==> config.mk <==
export PLATFORM = asap7
export DESIGN_NAME = instr_loader
export DESIGN_NICKNAME = d
export VERILOG_FILES = /design/src/rtl/cpu_pkg.sv /design/src/rtl/instr_fifo.sv /design/src/rtl/instr_loader.sv
export SDC_FILE = /design/constraint.sdc
export NUM_CORES = 1
export LEC_CHECK = 0
export ABC_AREA = 1
export BUFFER_PORTS_ARGS = -buffer_cell BUFx2_ASAP7_75t_R
export CAP_MARGIN = 30
export CORE_MARGIN = 1
export CORE_UTILIZATION = 55
export CORNER = BC
export DETAILED_ROUTE_END_ITERATION = 6
export PLACE_DENSITY = 0.78
export SETUP_SLACK_MARGIN = 30.0
export SYNTH_ARGS = -nofsm -noshare
export SYNTH_HDL_FRONTEND = slang
export SYNTH_SLANG_ARGS = --single-unit
==> constraint.sdc <==
# times in ps, capacitances in fF
create_clock -name clk -period 228 [get_ports clk]
set_clock_uncertainty 20 [all_clocks]
set_input_delay 0 -clock clk [delete_from_list [all_inputs] [get_ports clk]]
set_output_delay 0 -clock clk [all_outputs]
set_load 10 [all_outputs]
==> src/rtl/cpu_pkg.sv <==
// Shared cpu types and constants: word/address/instruction widths, reset PC,
// and the instruction-to-word split used by the program loader.
package cpu_pkg;

  localparam int WORD_W          = 10;
  localparam int WORDS_PER_INSTR = 3;

  typedef logic [WORD_W-1:0]                 word_t;
  typedef logic [13:0]                       addr_t;
  typedef logic [WORDS_PER_INSTR*WORD_W-1:0] instr_t;

  localparam addr_t RESET_PC = 14'h2000;

  // One buffered host transfer: the instruction plus its end-of-program marker.
  typedef struct packed {
    logic   last;
    instr_t data;
  } fifo_entry_t;

  // Word idx 0 is the most significant slice, matching the cpu fetch order.
  function automatic word_t instr_word(input instr_t instr, input logic [1:0] idx);
    return instr[(WORDS_PER_INSTR - 1 - int'(idx)) * WORD_W +: WORD_W];
  endfunction

endpackage

==> src/rtl/instr_fifo.sv <==
// Synchronous FIFO with registered storage, push/pop/flush and full/empty flags.
// Read data is the head entry, valid whenever empty is low.
module instr_fifo #(
  parameter int WIDTH = 31,
  parameter int DEPTH = 4
) (
  input  logic             clk,
  input  logic             rst,
  input  logic             push,
  input  logic             pop,
  input  logic             flush,
  input  logic [WIDTH-1:0] wdata,
  output logic [WIDTH-1:0] rdata,
  output logic             full,
  output logic             empty
);

  localparam int AW = $clog2(DEPTH);
  localparam logic [AW:0] PTR_ONE = {{AW{1'b0}}, 1'b1};

  logic [WIDTH-1:0] mem [DEPTH];
  logic [AW:0]      wr_ptr;
  logic [AW:0]      rd_ptr;
  logic             do_push;
  logic             do_pop;

  assign do_push = push && !full && !flush;
  assign do_pop  = pop && !empty && !flush;

  // Pointers carry one extra wrap bit so full and empty are distinguishable.
  always_ff @(posedge clk or posedge rst) begin
    if (rst) begin
      wr_ptr <= '0;
      rd_ptr <= '0;
    end else if (flush) begin
      wr_ptr <= '0;
      rd_ptr <= '0;
    end else begin
      if (do_push) wr_ptr <= wr_ptr + PTR_ONE;
      if (do_pop)  rd_ptr <= rd_ptr + PTR_ONE;
    end
  end

  always_ff @(posedge clk) begin
    if (do_push) mem[wr_ptr[AW-1:0]] <= wdata;
  end

  assign rdata = mem[rd_ptr[AW-1:0]];
  assign empty = (wr_ptr == rd_ptr);
  assign full  = (wr_ptr[AW] != rd_ptr[AW]) && (wr_ptr[AW-1:0] == rd_ptr[AW-1:0]);

endmodule

==> src/rtl/instr_loader.sv <==
// Host-side program writer: buffers 30-bit instructions, writes them as three
// 10-bit words from BASE_ADDR upward, and holds the cpu in reset until done.
module instr_loader
  import cpu_pkg::*;
#(
  parameter addr_t BASE_ADDR  = RESET_PC,
  parameter int    FIFO_DEPTH = 4
) (
  input  logic         clk,
  input  logic         rst,
  input  logic         in_valid,
  output logic         in_ready,
  input  logic [29:0]  in_data,
  input  logic         in_last,
  input  logic         start,
  output logic [13:0]  mem_addr,
  output logic [9:0]   mem_wdata,
  output logic         mem_we,
  output logic         cpu_hold,
  output logic         done,
  output logic         err,
  output logic [11:0]  instr_count
);

  typedef enum logic [2:0] {
    WAIT,
    W0,
    W1,
    W2,
    DONE,
    ERR
  } loader_state_t;

  localparam int    ENTRY_W   = $bits(fifo_entry_t);
  localparam addr_t LAST_ADDR = '1;

  loader_state_t state;
  loader_state_t next_state;
  addr_t         ptr;
  fifo_entry_t   hold;
  logic [11:0]   count;

  logic               fifo_push;
  logic               fifo_pop;
  logic               fifo_full;
  logic               fifo_empty;
  logic               restart;
  logic               count_inc;
  logic               writing;
  logic [ENTRY_W-1:0] fifo_rdata;
  fifo_entry_t        fifo_head;
  logic [1:0]         word_idx;

  assign in_ready  = !fifo_full && (state != DONE) && (state != ERR);
  assign fifo_push = in_valid && in_ready;
  assign fifo_head = fifo_rdata;

  instr_fifo #(
    .WIDTH (ENTRY_W),
    .DEPTH (FIFO_DEPTH)
  ) u_fifo (
    .clk   (clk),
    .rst   (rst),
    .push  (fifo_push),
    .pop   (fifo_pop),
    .flush (restart),
    .wdata ({in_last, in_data}),
    .rdata (fifo_rdata),
    .full  (fifo_full),
    .empty (fifo_empty)
  );

  always_ff @(posedge clk or posedge rst) begin
    if (rst) state <= WAIT;
    else     state <= next_state;
  end

  // W2 pops the next instruction directly so back-to-back loads have no idle cycle.
  always_comb begin
    next_state = state;
    fifo_pop   = 1'b0;
    restart    = 1'b0;
    count_inc  = 1'b0;
    case (state)
      WAIT: begin
        if (!fifo_empty) begin
          fifo_pop   = 1'b1;
          next_state = W0;
        end
      end
      W0: next_state = W1;
      W1: next_state = W2;
      W2: begin
        count_inc = 1'b1;
        if (hold.last) begin
          next_state = DONE;
        end else if (ptr == LAST_ADDR) begin
          next_state = ERR;
        end else if (!fifo_empty) begin
          fifo_pop   = 1'b1;
          next_state = W0;
        end else begin
          next_state = WAIT;
        end
      end
      DONE, ERR: begin
        if (start) begin
          restart    = 1'b1;
          next_state = WAIT;
        end
      end
      default: next_state = WAIT;
    endcase
  end

  assign writing = (state == W0) || (state == W1) || (state == W2);

  always_ff @(posedge clk or posedge rst) begin
    if (rst) begin
      ptr   <= BASE_ADDR;
      hold  <= '0;
      count <= '0;
    end else begin
      if (restart)      ptr <= BASE_ADDR;
      else if (writing) ptr <= ptr + 14'd1;

      if (fifo_pop) hold <= fifo_head;

      if (restart)                         count <= '0;
      else if (count_inc && count != '1)   count <= count + 12'd1;
    end
  end

  // Memory-side outputs decode only registered state, never the host inputs.
  always_comb begin
    word_idx = 2'd0;
    case (state)
      W1:      word_idx = 2'd1;
      W2:      word_idx = 2'd2;
      default: word_idx = 2'd0;
    endcase
  end

  assign mem_we      = writing;
  assign mem_addr    = ptr;
  assign mem_wdata   = writing ? instr_word(hold.data, word_idx) : '0;
  assign cpu_hold    = (state != DONE);
  assign done        = (state == DONE);
  assign err         = (state == ERR);
  assign instr_count = count;

endmodule

=== Word level (Yosys, flattened, before mapping) ===
Memories as Yosys holds them, arrays and structs flattened. A register that Yosys moved wholly into a read port is not among the register bits.
Cells that the tools add are included.

* Bits in registers: 35
* RAM bits: 124
* Input port bits: 35
* Output and inout bits: 41
* Word-level logic and storage cells: 73
* Memories kept: 1

* Add/subtract/negate cells: 5
* $mul: 1
* Equality and inequality tests: 14
* Shift-type cells: 1
* Multiplexer cells: 25
* Reduce and logical (&&, ||, !) cells: 21

{| class="wikitable"
|+ Memories
! memory !! words !! bits a word !! read ports !! clocked after memory_dff !! write ports !! RTL line !! source
|-
| u_fifo.mem || 4 || 31 || 1 || 1 || 1 || instr_fifo.sv:21 || <nowiki>logic [WIDTH-1:0] mem [DEPTH];</nowiki>
|}

{| class="wikitable"
|+ Operators by type and width
! kind !! count
|-
| indexed part select 30 x 8 -> 10 bit || 1
|-
| 2-to-1 mux 14 bit || 2
|-
| 2-to-1 mux 12 bit || 2
|-
| 2-to-1 mux 3 bit || 8
|-
| one-hot mux 3 bit (5 select lines) || 1
|-
| adder 14 x 1 -> 14 bit, second input constant || 1
|-
| equality test 14 bit, second input constant || 1
|-
| adder 12 x 1 -> 12 bit, second input constant || 1
|-
| inequality test 12 bit, second input constant || 1
|-
| 2-to-1 mux 10 bit || 1
|-
| logical AND 1 bit || 9
|-
| 2-to-1 mux 1 bit || 9
|-
| nonzero test 2 bit || 4
|-
| multiplier 3 x 4 -> 7 bit, second input constant || 1
|-
| adder 3 x 1 -> 3 bit, second input constant || 2
|-
| equality test 3 x 2 -> 1 bit, second input constant || 2
|-
| equality test 3 bit, second input constant || 2
|-
| inequality test 3 bit, second input constant || 2
|-
| inequality test 2 bit, second input constant || 2
|-
| one-hot mux 2 bit (2 select lines) || 1
|-
| equality test 3 x 1 -> 1 bit, second input constant || 1
|-
| equality test 3 bit || 1
|-
| zero test 1 bit || 3
|-
| zero test 3 bit || 1
|-
| other kinds (7) || 8
|}

=== Depth between registers and ports, before layout ===
Gate-level depths: netlist of run 1.

* Word-level depth: 10
* Gate-level depth with buffers: 10
* Gate-level depth less buffers: 9

=== Hierarchy ===
A second synthesis of run 1 with hierarchy kept.

* Cell total of the unflattened synthesis: 1,335
* Area total of the unflattened synthesis: 180.617 um^2

{| class="wikitable"
|+ By module, submodules not included
! module !! times used !! cells an instance !! area an instance (um^2) !! sequential area each (um^2)
|-
| instr_fifo || 1 || 911 || 124.032 || 38.433
|-
| instr_loader || 1 || 424 || 56.585 || 22.745
|}

=== Least setup slack after synthesis of run 1 ===
Ideal clock, no wire load.

* Path type: reg-to-reg
* Start point: register ptr[13], in the netlist mem_addr[13]
* End point: register hold[10] (netlist name)
* Setup time: 15.2 ps
* Arrival: 222.0 ps
* Required time: 192.8 ps
* Path slack: -29.2 ps
* Stages on the path, launching flop included: 11
* Path buffers: 2
* Period minus slack after synthesis: 257.2 ps
* Path through: DFFASRHQNx1 -> INVx1 -> NAND2x1 -> NOR2x1 -> AOI21x1 -> AOI21x1 -> NOR2x1 -> BUFx3 -> BUFx3 -> NOR2x1 -> AOI21x1

* Longest elaborated chain between the ends: 4

{| class="wikitable"
|+ Ends and longest elaborated chain
! item !! RTL line !! source
|-
| start, declared || instr_loader.sv:39 || <nowiki>addr_t ptr;</nowiki>
|-
| start signal, assigned || instr_loader.sv:125 || <nowiki>else if (writing) ptr <= ptr + 14'd1;</nowiki>
|-
| equality test 14 bit || instr_loader.sv:97 || <nowiki>end else if (ptr == LAST_ADDR) begin</nowiki>
|-
| 2-to-1 mux 1 bit || instr_loader.sv:97 ||
|-
| 2-to-1 mux 1 bit || instr_loader.sv:95 || <nowiki>if (hold.last) begin</nowiki>
|-
| one-hot mux 1 bit (2 select lines) || instr_loader.sv:84 || <nowiki>case (state)</nowiki>
|}

No other way between the ends.
A chain may end at the register's enable or synchronous reset.

=== Worst setup path in the final report of run 1 ===
* Start point: register state[2]
* End point: output port mem_wdata[3]

* Longest elaborated chain between the ends: 6
* Elaborated cells on any way between the ends: 10
* Classes of those cells: add/sub (1); mul (1); eq/ne (3); shift (1); mux (2); reduce/logical (2)

{| class="wikitable"
|+ Ends and longest elaborated chain
! item !! RTL line !! source
|-
| start, declared || instr_loader.sv:37 || <nowiki>loader_state_t state;</nowiki>
|-
| start signal, assigned || instr_loader.sv:75 || <nowiki>else state <= next_state;</nowiki>
|-
| equality test 3 x 2 -> 1 bit || instr_loader.sv:116, instr_loader.sv:137 ||
|-
| one-hot mux 2 bit (2 select lines) || instr_loader.sv:137 || <nowiki>case (state)</nowiki>
|-
| subtractor 2 x 2 -> 3 bit || cpu_pkg.sv:22 || <nowiki>return instr[(WORDS_PER_INSTR - 1 - int'(idx)) * WORD_W +: WORD_W];</nowiki>
|-
| multiplier 3 x 4 -> 7 bit || cpu_pkg.sv:22 ||
|-
| indexed part select 30 x 8 -> 10 bit || cpu_pkg.sv:22 ||
|-
| 2-to-1 mux 10 bit * || instr_loader.sv:146 || <nowiki>assign mem_wdata = writing ? instr_word(hold.data, word_idx) : '0;</nowiki>
|-
| end, declared || instr_loader.sv:17 || <nowiki>output logic [9:0] mem_wdata,</nowiki>
|}

Mark *: on every way between the ends. The rest lies on a longest branch, timed or not.

==> results of run 1 <==
==> cell usage after synthesis <==
library cell  instances
INVx2                 1
AOI22x1               1
DFFHQNx1            124
XNOR2x1               2
DFFASRHQNx1          66
OR4x1                 2
BUFx4f                2
AND3x1               18
INVx1               231
BUFx3                19
OA21x2                7
INVx4                 1
AND2x2               18
AO221x1               3
XNOR2x2               2
NAND3x1               5
BUFx2                35
NOR2x1               66
NAND2x1             185
NAND2x2               5
XOR2x2                9
OA211x2              32
OAI21x1             143
AO21x1               78
OAI22x1               1
NOR3x1                6
AO22x1                5
AOI21x1              41
AO32x1                1
BUFx6f                1
TIEHIx1               1
==> metrics by stage <==
step / cells / instance area (sq um) / setup TNS [ps] / power [mW]
6_report: 1739 / 208.7 / -2706 / 11.15
5_1_grt: 1739 / 208.7 / -3329 / 11.32
4_1_cts: 1720 / 205.4 / -357.0 / 10.54
3_5_place_dp: 1382 / 157.5 / 0 / 7.492
3_3_place_gp: 1382 / 157.5 / 0 / 7.439
2_1_floorplan: 1176 / 146.5 / -2750 / 6.625
==> worst max path at each step <==
stage	from	endpoint	cells after the start
2_1_floorplan	state[1]	u_fifo.mem[3][10]	10
3_3_place_gp	mem_addr[8]	hold[21]	9
3_5_place_dp	mem_addr[9]	hold[13]	9
4_1_cts	state[2]	mem_wdata[3]	8
5_1_grt	state[2]	mem_wdata[8]	8
6_report	state[2]	mem_wdata[3]	8
==> what timing repair did <==
action / 4_1_cts / 5_1_grt
pin swaps: 82 / 102
setup endpoints to repair: 196 / 204
gates cloned: 36 / 0
resized for setup: 353 / 42
endpoints found under the hold margin: 224 / 0
setup buffers: 66 / 19
hold buffers: 204 / 0
==> layer usage <==
layer	vias to the layer above	wire, microns
M7	-	2
M4	166	576
M5	2	195
M2	6662	1239
M6	2	0
M1	4376	-
M3	1198	2417
==> cell families (layout without fill, tap and decap cells) <==
family / Yosys count / after routing
compound gates: 312 / 312
xor+xnor: 13 / 13
buf+inv: 290 / 734
flops: 190 / 190
other cells: 1 / 66
simple gates: 305 / 308
==> layout make-up <==
type	instances	area share
multi-input cells	633	0.3594
flip-flops and latches	190	0.2931
repair buffers	468	0.2371
inverters	233	0.05134
clock buffers	28	0.02682
well taps	116	0.01621
tie cells	66	0.01383
clock inverters	4	0.001886
repair inverters	1	0.0002794
==> worst reg2reg max path: stages, from the launching register on <==
cell and delay (ps):
DFFASRHQNx1 48, INVx2 16, BUFx3 16, NOR2x1 7
INVx1 10, OA21x2 21, NAND2x2 11, INVx4 15
NAND2x2 12, BUFx6f 18, BUFx6f 18, BUFx12f 13
NAND2x2 18, OAI21x1 9
==> registers in the layout, indices dropped and copies added, names as in the netlist <==
signal	cells
u_fifo.mem	124
hold	31
u_fifo.wr_ptr	3
mem_addr	14
instr_count	12
u_fifo.rd_ptr	3
state	3
==> power breakdown <==
group	internal, mW	switching (mW)
sequential	2.29	0.357
clock	0.692	0.503
combinational	3.32	3.98
==> cell usage in the layout (no fill, tap or decap), drive strengths merged, types with 9 or more instances in the layout <==
master     instances
OAI21            143
NOR2              66
AND3              18
BUF              496
INV              238
AND2              18
XOR2               9
DFFASRHQN         66
NAND2            193
TIEHI             66
DFFHQN           124
AOI21             41
AO21              78
OA211             32
==> flow_metrics.tcl, run 1 <==
set metrics [dict create \
    status "complete, but fails checks" \
    violations "setup timing" \
    grt_use_m2 0.3083 \
    grt_max_degree 32 \
    die_y_microns 17.97 \
    hold_path_class "in2reg" \
    cap_viol_max_count 0 \
    power_density_mw_per_mm2 53400 \
    hold_ws_ps 2.504 \
    synth_simple_gate_area_frac 0.1983 \
    hold_viol 0 \
    synth_warnings 1 \
    io_buffers 75 \
    seq_area_sq_um 61.18 \
    grt.overflow.total 0 \
    place_congestion 0.5862 \
    leakage_nw 142.8 \
    timing.rr.start "state[1]" \
    place_hpwl_microns 1861 \
    final_nets 1645 \
    grt_pass1_wl_microns 6011 \
    rr_worst_depth 13 \
    postSynthCellCount 1111 \
    ys_types 31 \
    vias 12406 \
    ys_ff_latch 190 \
    grt-busiest-layer "M3" \
    synth_area_sq_um 140.2 \
    firstDrtPassIters 4 \
    fin_ws_ps -35.32 \
    finalCoreUtilization 0.8367 \
    syn_avg_cell_area_sq_um 0.1262 \
    crit_fanout 6 \
    cts_tree "done" \
    root_buffer "BUFx4" \
    worst_pin_slew_ps 142.9 \
    netlist.area_leader.share 0.2579 \
    initial_core_util 0.5621 \
    syn_to_final_growth_pct 48.86 \
    finalCritPeriodShare 1.155 \
    synth_largest_area_cell "DFFHQNx1" \
    ant_nets 0 \
    drive_gt1_frac 0.4726 \
    r2r-end "u_fifo.mem[2][1]" \
    crit_family "buffers and inverters" \
    cp_data_required_time_ps 208 \
    drc 0 \
    min_to "u_fifo.mem[0][21]" \
    crit_type "reg2out" \
    ir_worst_vdd_v 0.02286 \
    fp.dieW_microns 17.97 \
    diodes 0 \
    path_cells "BUFx3 > INVx5 > NOR2x2 > BUFx6f > AO22x1 > AO21x1 > AND2x2 > BUFx6f" \
    synthXorXnorAreaFrac 0.01508 \
    multiInputGateArea_sq_um 75.01 \
    finalCriticalPeriod_ps 263.3 \
    synthAdderAreaFrac 0 \
    relSlewSlack 0.5533 \
    rsz0062_at_grt "true" \
    slowest_stage "DFFASRHQNx1" \
    place_ws_ps 0.4520 \
    start_kind "flip-flop" \
    io_pins 76 \
    coreArea_sq_um 249.5 \
    use_m4 0.03372 \
    cts_sinks 190 \
    clock_path_buffers 2 \
    grtUsagem3 0.3326 \
    track_usage 0.1471 \
    worstPathArrival_ps 243 \
    drt_iter0_markers 254 \
    synth_comb_area_leader "compound AO/OA/AOI/OAI gates" \
    worstHoldStart "in_data[21]" \
    cpPeakStageDelay_ps 46 \
    setup_viol 172 \
    r2r_slack_ps -26 \
    fmax_ghz 3.798 \
    wl_per_cell_microns 2.549 \
    critPathBufInv 4 \
    cts_made_buffers 17 \
    clk_latency_ps 64 \
    crit_path_end_kind "output port" \
    die-area_sq_um 322.8 \
    cpMostUsedCell "BUFx6f" \
    htree_num_levels 4 \
    grt_pass1_vias 11387 \
    synth-compound-area-share 0.2442 \
    drv_slew 0 \
    yosys-top-cells-area "DFFHQNx1 26%, DFFASRHQNx1 18%, OAI21x1 12%" \
    final.fill_count 741 \
    totalWireLength_microns 4432 \
    fp-row-count 58 \
    viasPerCell 7.134 \
    clk_pin_slew_ps 14 \
    ys_seq_area_frac 0.4363 \
    worstHoldPathCells 9 \
]
Note: power is estimated with default switching activity, not from simulation.
==> inputs of run 2 (changes only) <==
==> constraint.sdc (replaced) <==
# times in ps, capacitances in fF
create_clock -name clk -period 228 [get_ports clk]
set_clock_uncertainty 20 [all_clocks]
set_input_delay 0 -clock clk [delete_from_list [all_inputs] [get_ports clk]]
set_output_delay 0 -clock clk [all_outputs]
set_load 0.5 [all_outputs]
==> run 2 against run 1 <==
Net effect: the flow still finishes with violations (setup timing); sequential power about the same; cell area down 2.0%; first-iteration DRC count down 11%; power down 9.7%; hold slack worse by 1.5 ps; critical endpoint is now u_fifo.mem[2][16]; highest routed layer unchanged.
==> flow_metrics.tcl, run 2 (same netlist as run 1, synthesis figures left out) <==
set metrics [dict create \
    final_cells 1751 \
    most-common-layout-cells "270 x BUFx2, 219 x INVx1, 143 x OAI21x1" \
    cp-startpoint "state[2]" \
    dp_cells 1384 \
    crit_family "buffers and inverters" \
    die-area_sq_um 322.8 \
    clock_path_buffers 2 \
    crit_fanout 6 \
    grt_pass1_vias 10833 \
    viasPerCell 6.952 \
    crit_type "reg2reg" \
    worstPathArrival_ps 285 \
    hold_path_class "in2reg" \
    fp.dieW_microns 17.97 \
    coreArea_sq_um 249.5 \
    rsz0062_at_grt "true" \
    cpPeakStageDelay_ps 48 \
    finalCritPeriodShare 1.110 \
    worst_pin_slew_ps 81.18 \
    drt_iter0_markers 227 \
    grt_pass1_wl_microns 5623 \
    setup_viol 168 \
    fmax_ghz 3.952 \
    drv_slew 0 \
    fp-row-count 58 \
    vias 12173 \
    leakage_nw 137.3 \
    timing.rr.start "state[2]" \
    status "complete, but fails checks" \
    ant_nets 0 \
    htree_num_levels 4 \
    fin_ws_ps -25.02 \
    io_pins 76 \
    cts_made_buffers 17 \
    slowest_stage "DFFASRHQNx1" \
    path_cells "BUFx3 > BUFx6f > NOR2x2 > INVx2 > OA21x2 > NAND2x2 > INVx4 > BUFx6f > NAND2x2 > BUFx6f > BUFx12f > NAND2x1 > OAI21x1" \
    start_kind "flip-flop" \
    relSlewSlack 0.7463 \
    final.fill_count 843 \
    layout_commonest_cell "BUFx2" \
    violations "setup timing" \
    worstHoldPathCells 9 \
    finalCriticalPeriod_ps 253.0 \
    initial_core_util 0.5621 \
    critPathBufInv 7 \
    die_y_microns 17.97 \
    grt_max_degree 33 \
    grt.overflow.total 0 \
    power_density_mw_per_mm2 49190 \
    firstDrtPassIters 4 \
    clk_pin_slew_ps 18 \
    place_hpwl_microns 1820 \
    drive_gt1_frac 0.4526 \
    finalSetupTns_ps -2634 \
    place_congestion 0.5538 \
    rr_worst_depth 13 \
    worstHoldStart "in_data[17]" \
    crit_path_end_kind "flip-flop" \
    totalWireLength_microns 4200 \
    largest_reg_flops 124 \
    track_usage 0.1368 \
    cap_viol_max_count 0 \
    wl_per_cell_microns 2.399 \
    clk_latency_ps 65 \
    cp_data_required_time_ps 260 \
    crit_cells 13 \
    diodes 0 \
    cts_tree "done" \
    root_buffer "BUFx4" \
    ir_worst_vdd_v 0.02481 \
    cpMostUsedCell "BUFx6f" \
    syn_to_final_growth_pct 45.92 \
    hold_ws_ps 0.9849 \
    hold_viol 0 \
    cts_sinks 190 \
    drc 0 \
    final_nets 1657 \
    io_buffers 75 \
]
-- run 2: cell count changes in the layout (fill, tap and decap cells not counted), sizes merged --
| cell | delta |
|---|---|
| BUF | +6 |
| INV | +6 |
| NAND2 | -1 |
| NOR2 | +1 |
-- run 2: area by class of cell --
| cell class | count | area, sq um | area share |
|---|---|---|---|
| Clock buffer | 22 | 4.039 | 0.01974 |
| Clock inverter | 10 | 0.9769 | 0.004774 |
| Inverter | 233 | 10.47 | 0.05116 |
| Multi-Input combinational cell | 633 | 72.78 | 0.3557 |
| Sequential cell | 190 | 61.18 | 0.2990 |
| Tap cell | 116 | 3.383 | 0.01653 |
| Tie cell | 66 | 2.887 | 0.01411 |
| Timing Repair Buffer | 480 | 48.83 | 0.2387 |
| Timing Repair inverter | 1 | 0.05832 | 0.0002850 |
-- run 2: path summary, 6_finish.rpt --
| path | endpoint | slack (ps) |
|---|---|---|
| min | u_fifo.mem[1][17] | 1 |
| max reg2reg | u_fifo.mem[2][16] | -25 |
| min reg2reg | instr_count[6] | 25 |
| min in group asynchronous | instr_count[7] | 12 |
| max in group asynchronous | state[0] | 98 |
| max | u_fifo.mem[2][16] | -25 |
-- run 2: layer usage --
layer / GRT usage / up-vias / wire (microns) / part of all wire
M7: 0 / - / 14 / 0.0033
M6: 0 / 4 / 6 / 0.0014
M4: 0.02863 / 136 / 491 / 0.12
M5: 0.03235 / 5 / 160 / 0.038
M3: 0.3036 / 1031 / 2258 / 0.54
M2: 0.2980 / 6596 / 1268 / 0.30
M1: - / 4401 / - / -
-- run 2: worst register-to-register path, delay by kind of cell (launching register included) --
kind | cells | stage delay (ps)
simple gates | 4 | 49
compound gates | 2 | 24
buf+inv | 7 | 101
flops | 1 | 48
-- run 2: what timing repair did --
item	4_1_cts	5_1_grt
endpoints found under the setup margin	198	197
gates cloned	32	4
hold buffers	204	0
pin swaps	71	125
resized for setup	252	80
setup buffers	59	36
endpoints found under the hold margin	224	0
-- run 2: through the flow --
step | area [sq um] | worst slack, ps | utilization | power [mW]
finish | 204.6 | -25.02 | 0.8202 | 10.06
global route | 204.6 | -29.28 | 0.8202 | 10.28
CTS | 196.6 | -20.45 | 0.7881 | 9.208
detailed placement | 156.3 | 0.9246 | 0.6267 | 6.886
global placement | 156.3 | 2.475 | 0.6267 | 6.834
floorplan | 145.2 | -3.009 | - | 6.077
-- run 2: power by group --
part           total, mW  switching [mW]  leakage [nW]  internal [mW]
registers           2.63           0.340          27.1           2.29
clock network       1.03           0.514          4.53          0.516
logic               6.41            3.31           106           3.10
total               10.1            4.16           137           5.90
==> inputs of run 3 (changes only) <==
--- a/config.mk
+++ b/config.mk
@@ -12,7 +12,7 @@
 export CORE_UTILIZATION = 55
 export CORNER = BC
 export DETAILED_ROUTE_END_ITERATION = 6
-export PLACE_DENSITY = 0.78
+export PLACE_DENSITY = 0.82
 export SETUP_SLACK_MARGIN = 30.0
 export SYNTH_ARGS = -nofsm -noshare
 export SYNTH_HDL_FRONTEND = slang
==> run 3 against run 2 <==
Net effect: routed wire length is 3.2% lower; the flow still finishes with violations (setup timing); non-clock buffer count is 23 lower; first-iteration DRC count is 6.2% lower; setup slack worse by 1.3 ps; fmax is 0.53% lower; die area stayed put; hold slack better by 0.41 ps; sequential cell count stayed put; count of clock-buffer cells in the layout is 1 higher.
==> flow_metrics.tcl, run 3 (same netlist as run 1, synthesis figures left out) <==
set metrics [dict create \
    die-area_sq_um 322.8 \
    start_kind "flip-flop" \
    slowest_stage "DFFASRHQNx1" \
    final_nets 1635 \
    track_usage 0.1463 \
    ant_nets 0 \
    p_sw_mw 4.084 \
    fp-row-count 58 \
    crit_fanout 6 \
    crit_type "reg2out" \
    worstPathArrival_ps 234 \
    crit_family "flip-flops" \
    grtUsagem3 0.3295 \
    grt_max_degree 29 \
    die_y_microns 17.97 \
    clock_path_buffers 2 \
    pwr-share-clk 0.109 \
    clk_pin_slew_ps 16 \
    drt_iter0_markers 213 \
    htree_num_levels 4 \
    p_sw_frac 0.4088 \
    viasPerCell 6.893 \
    grt-busiest-layer "M3" \
    crit_cells 8 \
    firstDrtPassIters 4 \
    violations "setup timing" \
    grt.overflow.total 0 \
    diodes 0 \
    p_int_mw 5.905 \
    relSlewSlack 0.6795 \
    cap_viol_max_count 0 \
    initial_core_util 0.5621 \
    finalCritPeriodShare 1.116 \
    cts_tree "done" \
    cpPeakStageDelay_ps 47 \
    cts_sinks 190 \
    vias 11905 \
    place_congestion 0.5632 \
    io_pins 76 \
    path_cells "INVx2 > NAND2x2 > NOR2x1 > BUFx6f > AO22x2 > AO21x1 > AND2x2 > BUFx3" \
    critPathBufInv 3 \
    grt_use_m2 0.3171 \
    p_total_mw 9.988 \
    finalCriticalPeriod_ps 254.4 \
    final.fill_count 843 \
    coreArea_sq_um 249.5 \
    cts_made_buffers 17 \
    place_hpwl_microns 1843 \
    hold_path_class "in2reg" \
    wl_per_cell_microns 2.353 \
    rsz0062_at_grt "true" \
    totalWireLength_microns 4064 \
    leakage_nw 131.1 \
    syn_to_final_growth_pct 43.69 \
    combPwrFrac 0.629 \
    worstHoldPathCells 9 \
    cp_data_required_time_ps 208 \
    io_buffers 75 \
    largest_reg_flops 124 \
    drc 0 \
    fmax_ghz 3.932 \
    clk_latency_ps 65 \
    power_density_mw_per_mm2 49570 \
    layout_commonest_cell "BUFx2" \
    p_seq_frac 0.262 \
    place_ws_ps 4.339 \
    fin_ws_ps -26.35 \
    root_buffer "BUFx4" \
    status "complete, but fails checks" \
    hold_viol 0 \
    most-common-layout-cells "262 x BUFx2, 223 x INVx1, 143 x OAI21x1" \
    worst_pin_slew_ps 102.6 \
    grt_pass1_wl_microns 5971 \
    use_m4 0.02960 \
    drv_slew 0 \
    crit_path_end_kind "output port" \
    hold_ws_ps 1.394 \
    setup_viol 181 \
    rr_worst_depth 12 \
    drive_gt1_frac 0.4432 \
    finalSetupTns_ps -2301 \
    grt_pass1_vias 11279 \
    ir_worst_vdd_v 0.02423 \
    fp.dieW_microns 17.97 \
]
[run 3: cell types whose count changed in the layout (fill, tap and decap cells not counted), moves of 4 or more]
| cell | previous run | this run |
|---|---|---|
| BUFx6f | 74 | 84 |
| BUFx2 | 270 | 262 |
| NOR2x2 | 37 | 29 |
| NOR2x1 | 30 | 37 |
| BUFx12f | 35 | 21 |
| INVx1 | 219 | 223 |
| NAND2x1 | 94 | 84 |
| NAND2x2 | 98 | 110 |
| INVx2 | 12 | 6 |
| BUFx3 | 95 | 86 |
[run 3: metal layers]
layer | share of wire | routed length (microns)
M7 | 0.00049 | 2
M6 | 0 | 0
M5 | 0.021 | 86
M4 | 0.13 | 517
M3 | 0.54 | 2206
M2 | 0.31 | 1250
[run 3: stage by stage]
stage	instances	util	cell area [sq um]
final	1727	0.8077	201.5
after global routing	1727	0.8077	201.5
after CTS	1713	0.7915	197.5
after detailed placement	1393	0.6305	157.3
after global placement	1393	0.6305	157.3
after floorplan	1176	-	145.2
[run 3: final timing paths]
check / start / endpoint / slack (ps)
min in group asynchronous: rst / instr_count[1] / 4
max in group asynchronous: rst / mem_addr[9] / 117
worst min-delay path: in_data[18] / u_fifo.mem[3][18] / 1
worst min register to register: instr_count[6] / instr_count[6] / 24
worst max-delay path: state[1] / mem_wdata[8] / -26
worst max register to register: state[1] / u_fifo.mem[1][29] / -22
[run 3: worst register-to-register path: stages (launching register included)]
cell,delay [ps]
DFFASRHQNx1,47
INVx2,13
BUFx3,18
NOR2x2,8
INVx2,6
OA21x2,16
NAND2x2,13
INVx4,14
BUFx6f,18
NAND2x2,21
BUFx6f,27
NAND2x2,12
OAI21x1,7
[run 3: area by class of cell]
class	instances	area, sq um	share of cell area
multi-input combinational	634	73.21	0.3633
sequential	190	61.18	0.3036
timing repair buffer	457	44.94	0.2230
inverter	233	10.47	0.05196
clock buffer	23	4.709	0.02337
tap	116	3.383	0.01679
tie	66	2.887	0.01433
clock inverter	7	0.6124	0.003039
timing repair inverter	1	0.1021	0.0005065
[run 3: repair_timing]
item / 4_1_cts / 5_1_grt
gates resized for setup: 271 / 52
endpoints found under the setup margin: 197 / 203
setup buffers: 54 / 14
gates cloned: 34 / 0
hold buffers: 202 / 0
pin swaps: 68 / 85
hold endpoints to repair: 224 / 0
[run 3: power groups by stage]
stage / Sequential (mW) / Clock, mW / Combinational (mW)
after detailed placement: 2.63 / 0 / 4.32
after global placement: 2.62 / 0 / 4.28
after CTS: 2.59 / 1.07 / 5.82
after global routing: 2.64 / 1.12 / 6.44
after floorplan: 2.59 / 0 / 3.49
final: 2.62 / 1.09 / 6.28
